$ cat src/rtl/sim_result_monitor.sv
`default_nettype none
// ============================================================================
// Module   : sim_result_monitor
// Purpose  : Watches register-file writebacks for the x26/x27 end-of-test
//            handshake and holds a sticky pass/fail/timeout verdict.
// Revision : 1.0
// ============================================================================
module sim_result_monitor #(
    parameter int REG_WIDTH      = 32,
    parameter int END_REG        = 26,
    parameter int RESULT_REG     = 27,
    parameter int TESTNUM_REG    = 3,
    parameter int SETTLE_CYCLES  = 1,
    parameter int TIMEOUT_CYCLES = 50000
) (
    input  logic                 clk,
    input  logic                 rst,
    input  logic                 wb_en,
    input  logic [4:0]           wb_addr,
    input  logic [REG_WIDTH-1:0] wb_data,
    input  logic                 retire,
    output logic                 done,
    output logic                 pass,
    output logic                 fail,
    output logic                 timeout,
    output logic [REG_WIDTH-1:0] fail_testnum,
    output logic [31:0]          cycle_cnt,
    output logic [31:0]          inst_cnt
);

    localparam int SETTLE_W = ($clog2(SETTLE_CYCLES + 1) < 1) ? 1 : $clog2(SETTLE_CYCLES + 1);

    localparam logic [4:0]          END_IDX      = 5'(END_REG);
    localparam logic [4:0]          RESULT_IDX   = 5'(RESULT_REG);
    localparam logic [4:0]          TESTNUM_IDX  = 5'(TESTNUM_REG);
    localparam logic [31:0]         TIMEOUT_LAST = 32'(TIMEOUT_CYCLES - 1);
    localparam logic [SETTLE_W-1:0] SETTLE_LOAD  = SETTLE_W'(SETTLE_CYCLES);

    typedef enum logic [2:0] {
        ST_RUN     = 3'd0,
        ST_SETTLE  = 3'd1,
        ST_PASS    = 3'd2,
        ST_FAIL    = 3'd3,
        ST_TIMEOUT = 3'd4
    } state_t;

    state_t state, state_next;

    logic [REG_WIDTH-1:0] shadow_testnum;
    logic [REG_WIDTH-1:0] shadow_result;
    logic [REG_WIDTH-1:0] eff_testnum;
    logic [REG_WIDTH-1:0] eff_result;
    logic [SETTLE_W-1:0]  settle_cnt;

    logic active;
    logic wr_valid;
    logic wr_result;
    logic wr_testnum;
    logic end_trigger;
    logic settle_last;
    logic timeout_hit;
    logic next_terminal;

    // x0 is hardwired to zero in the CPU, so its writes never count here.
    always_comb begin
        active      = (state == ST_RUN) || (state == ST_SETTLE);
        wr_valid    = wb_en && (wb_addr != 5'd0);
        wr_result   = wr_valid && (wb_addr == RESULT_IDX);
        wr_testnum  = wr_valid && (wb_addr == TESTNUM_IDX);
        eff_result  = wr_result  ? wb_data : shadow_result;
        eff_testnum = wr_testnum ? wb_data : shadow_testnum;
        end_trigger = (state == ST_RUN) && wr_valid && (wb_addr == END_IDX)
                      && (wb_data == REG_WIDTH'(1));
        settle_last = (state == ST_SETTLE) && (settle_cnt == SETTLE_W'(1));
        timeout_hit = active && (cycle_cnt >= TIMEOUT_LAST);
    end

    always_comb begin
        state_next = state;
        case (state)
            ST_RUN: begin
                if (end_trigger) begin
                    state_next = ST_SETTLE;
                end else if (timeout_hit) begin
                    state_next = ST_TIMEOUT;
                end
            end
            ST_SETTLE: begin
                if (settle_last) begin
                    state_next = (eff_result == REG_WIDTH'(1)) ? ST_PASS : ST_FAIL;
                end else if (timeout_hit) begin
                    state_next = ST_TIMEOUT;
                end
            end
            default: state_next = state;
        endcase
        next_terminal = (state_next == ST_PASS) || (state_next == ST_FAIL)
                        || (state_next == ST_TIMEOUT);
    end

    always_ff @(posedge clk) begin
        if (rst) begin
            state <= ST_RUN;
        end else begin
            state <= state_next;
        end
    end

    always_ff @(posedge clk) begin
        if (rst) begin
            done           <= 1'b0;
            pass           <= 1'b0;
            fail           <= 1'b0;
            timeout        <= 1'b0;
            fail_testnum   <= '0;
            cycle_cnt      <= '0;
            inst_cnt       <= '0;
            shadow_testnum <= '0;
            shadow_result  <= '0;
            settle_cnt     <= '0;
        end else begin
            done    <= next_terminal;
            pass    <= (state_next == ST_PASS);
            fail    <= (state_next == ST_FAIL);
            timeout <= (state_next == ST_TIMEOUT);

            if (active) begin
                if (wr_testnum) begin
                    shadow_testnum <= wb_data;
                end
                if (wr_result) begin
                    shadow_result <= wb_data;
                end
                // The timeout edge itself is not counted as a spent cycle.
                if ((state_next != ST_TIMEOUT) && (cycle_cnt != 32'hFFFF_FFFF)) begin
                    cycle_cnt <= cycle_cnt + 32'd1;
                end
                if (retire && (inst_cnt != 32'hFFFF_FFFF)) begin
                    inst_cnt <= inst_cnt + 32'd1;
                end
                if (next_terminal) begin
                    fail_testnum <= eff_testnum;
                end
            end

            if (end_trigger) begin
                settle_cnt <= SETTLE_LOAD;
            end else if ((state == ST_SETTLE) && (settle_cnt != '0)) begin
                settle_cnt <= settle_cnt - SETTLE_W'(1);
            end
        end
    end

endmodule
`default_nettype wire

$ cat config.mk
export PLATFORM = ihp-sg13g2
export DESIGN_NAME = sim_result_monitor
export DESIGN_NICKNAME = d
export VERILOG_FILES = /design/src/rtl/sim_result_monitor.sv
export SDC_FILE = /design/constraint.sdc
export NUM_CORES = 1
export LEC_CHECK = 0
export BUFFER_PORTS_ARGS = -buffer_cell sg13g2_buf_2
export CORE_MARGIN = 24
export CORE_UTILIZATION = 31
export CTS_CLUSTER_DIAMETER = 100
export DETAILED_ROUTE_END_ITERATION = 6
export GPL_ROUTABILITY_DRIVEN = 0
export PLACE_DENSITY_LB_ADDON = 0.2
export RECOVER_POWER = 25
export SLEW_MARGIN = 0
export SYNTH_ARGS = -nofsm -noshare
export SYNTH_HDL_FRONTEND = slang
export SYNTH_SLANG_ARGS = --single-unit
$ cat constraint.sdc
create_clock -name clk -period 4.8 [get_ports clk]
set_input_delay 0.96 -clock clk [delete_from_list [all_inputs] [get_ports clk]]
set_output_delay 0.96 -clock clk [all_outputs]
set_load 0.01 [all_outputs]
==> summary.md <==
| Metric | Value |
|---|---|
| Status | `complete, but fails checks` |
| Failing checks | `fanout limit` |
| Final hold vios | `0` |
| Final setup violation count | `0` |
| Total global-route track usage | `5.94%` |
| Number of synthesized register bits | `168` |
| Synthesized instance count | `939` |
| DRC | `0` |
| Final instance area | `0.0193 mm^2` |
| Worst-Margin Slew | `0.663 ns` |
| Number of placement rows | `58` |
| WP buf/inv | `3` |
| DRT Pass-1 Iters | `5` |
| Share of cells above drive strength 1 | `between 10 and 15%` |
| Die Wd | `~270 um` |
| Max-fanout violation count | `1` |
| Static leakage | `between 1500 and 2000 nW` |
| WS Path Type | `in -> reg` |
| Max_cap viols | `0` |
| CTS tree | `done` |
| Postcts setup bufs | `0` |
| Max incr delay on CP | `0.30 ns` |
| Die ar. | `~0.074 mm^2` |
| Clock buffer count from CTS | `49` |
| # hold bufs at CTS | `0` |
| Worst setup EP type | `flip-flop` |
| Worst-path maximum fanout | `8` |
| Number of port buffers | `140` |
| H-tree depth | `5` |
| Delay-heaviest family, CP | `simple AND/OR/NAND/NOR gates` |
| IO Count | `roughly 140` |
| Final wirelength | `33400 um` |
| PwrDens | `around 180 mW/mm^2` |
| WL per Instance | `about 26 um` |
| Syn. warnings | `1` |
| Min Tclk post-route | `2.54 ns` |
| Grt total ovfl | `0` |
| Max Fclk | `approximately 400 MHz` |
| Filler cells | `3168` |
| TritonCTS Sinks | `168` |
| DR iter-0 viols | `223` |
| Total negative slack | `0 ns` |
| Clk slew on worst S/H paths | `~0.030 ns` |
| Footprint of the flip-flops and latches | `~0.008 mm^2` |
| Max Transition Viols Final | `0` |
| Fin nets | `roughly 1300` |
| Cts repair resizes | `0` |
| Average size of a mapped cell | `16.6 um^2` |
| Startpoint Class | `primary input` |
| Netlist cell types | `33` |
| Relative slew slack | `73.6%` |
| Core area | `0.0491 mm^2` |
| Top FF cell, synth | `dfrbpq_1` |
| VDD IR max | `0.00346 V` |
| Non-filler cells, final | `~1300` |
| DP Area | `0.0179 mm^2` |
| TAP cells | `0` |
| Multi-input gate area in the final layout | `0.00660 mm^2` |
| Post-DP HPWL | `26100 um` |
| Critical Path AT | `2.78 ns` |
| RSZ-0062 raised after global routing | `no` |
| Die height | `about 270 um` |
| Tcrit/Tclk final | `53.0%` |
| Clock Skew | `between 0.005 and 0.006 ns` |
| Vias | `roughly 6800` |
| Register area share after synthesis | `52.8%` |
| Initial antenna violation count | `0` |
| Largest net degree at the start of global routing | `17` |
| CP required | `around 5.0 ns` |
| Max Root-Sink Buffers | `3` |
| CP cell instances | `buf_2, nor4_1, nand4_1, nor4_2, a21oi_1, o21ai_1, buf_1, buf_1, nor2_1, nor3_1` |
| Most frequent CP cell | `buf_1` |
| Critical path's slowest cell | `nor4_2` |
| Vias in the first global route | `7263` |
| Diode count | `0` |
| Placed insts | `1233` |
| Post-Syn Area | `0.0156 mm^2` |
| Starting density of the core | `approximately a third` |
| CTS root buf | `buf_8` |
| Area Growth Syn to Fin | `23.9%` |
| Worst-Skew Late Latency | `0.37 ns` |
| Number of vias per cell | `~5.3` |
| Global-route wire length before repair | `roughly 50000 um` |
| HP Class | `reg -> reg` |
| Antenna-violating nets left | `0` |
-- power by group --
part	internal [mW]	switching [mW]
combinational	0.0233	0.0540
sequential	1.90	0.00426
clock	0.993	0.479
total	2.92	0.537
-- cell usage in the layout (no fill, tap or decap), types with 13 or more instances in the layout --
| cell | netlist | final |
|---|---|---|
| nand3_1 | 22 | 22 |
| buf_16 | 0 | 16 |
| buf_1 | 52 | 121 |
| nor2b_1 | 20 | 20 |
| inv_1 | 19 | 27 |
| nand2_1 | 157 | 157 |
| a21oi_1 | 80 | 80 |
| nor2_1 | 142 | 142 |
| buf_2 | 18 | 82 |
| buf_8 | 3 | 33 |
| mux2_1 | 47 | 47 |
| nor4_1 | 19 | 19 |
| xnor2_1 | 15 | 15 |
| nor3_1 | 51 | 51 |
| dfrbpq_1 | 168 | 168 |
| and4_1 | 13 | 13 |
| nand4_1 | 21 | 21 |
| xor2_1 | 20 | 20 |
| tiehi | 1 | 168 |
-- per-layer routing --
| metal | wire (um) | part of all wire (%) | track usage [%] |
|---|---|---|---|
| Metal5 | 0 | 0 | 0 |
| Metal4 | 120 | 0.36 | 0 |
| Metal3 | 16100 | 48 | 10.5 |
| Metal2 | 17200 | 51 | 13.5 |
-- final cells by class --
class	count	area share, %
clock inverter	8	0.225
clock buffer	49	7.79
timing repair buffer	203	8.40
tie	168	6.31
sequential	168	42.6
multi-input combinational	675	34.1
inverter	19	0.535
-- through the flow --
step / hold WS (ns) / power, mW / util [%] / setup slack, ns
global route: 0.309 / 3.56 / 39.3 / 1.98
CTS: 0.297 / 3.49 / 39.5 / 2.19
detailed placement: 0.290 / 2.00 / 36.4 / 1.79
global placement: 0.286 / 2.00 / 36.4 / 1.79
floorplan: 0.277 / 1.97 / - / 2.45
finish: 0.295 / 3.46 / 39.3 / 2.26
-- worst paths after layout --
check | startpoint | end | slack (ns) | cells after the start
worst max register to register | state[1]$_SDFF_PP0_ | fail_testnum[17]$_SDFFE_PP0P_ | 2.76 | 9
worst max-delay path | wb_data[22] | fail_testnum[17]$_SDFFE_PP0P_ | 2.26 | 10
worst min-delay path | shadow_testnum[27]$_SDFFE_PP0P_ | shadow_testnum[27]$_SDFFE_PP0P_ | 0.29 | 2
worst min register to register | shadow_testnum[27]$_SDFFE_PP0P_ | shadow_testnum[27]$_SDFFE_PP0P_ | 0.29 | 2
-- state kept, by name (all words and copies together), names as in the netlist --
name / count
fail_testnum: 32
cycle_cnt: 32
fail: 1
settle_cnt: 1
pass: 1
state: 3
timeout: 1
shadow_result: 32
shadow_testnum: 32
inst_cnt: 32
done: 1
-- synth_stat cells (2+ instances only) --
master	count	area share, %
dfrbpq_1	168	53
nand2_1	157	7.3
nor2_1	142	6.6
a21oi_1	80	4.7
buf_1	52	2.4
nor3_1	51	3.0
mux2_1	47	5.5
nand3_1	22	1.3
nand4_1	21	1.5
nor2b_1	20	1.2
xor2_1	20	1.9
inv_1	19	0.66
nor4_1	19	1.3
buf_2	18	1.0
xnor2_1	15	1.4
and4_1	13	1.2
and3_1	12	0.98
o21ai_1	12	0.70
nor4_2	10	1.4
and2_1	8	0.47
or3_1	7	0.57
or2_1	6	0.35
a221oi_1	4	0.37
buf_4	3	0.28
buf_8	3	0.45
nand2b_1	2	0.12
nand3b_1	2	0.16
-- tightest hold or removal path, cell delays in order, from the launching register on --
cell and delay, ns:
dfrbpq_1 0.17, nand2_1 0.03, a21oi_1 0.05
-- kinds of logic (layout without fill, tap and decap cells) --
kind of cell,after synthesis,in the layout,share of synthesized area (%)
AOI/OAI and AO/OA,97,97,5.81
xor gates and xnor gates,35,35,3.26
buffers and inverters,95,279,4.86
DFF,168,168,52.8
muxes,48,48,5.60
other,1,168,0.0465
and+or+nand+nor,495,495,27.6
No activity file was read; power rests on OpenSTA's default activity.
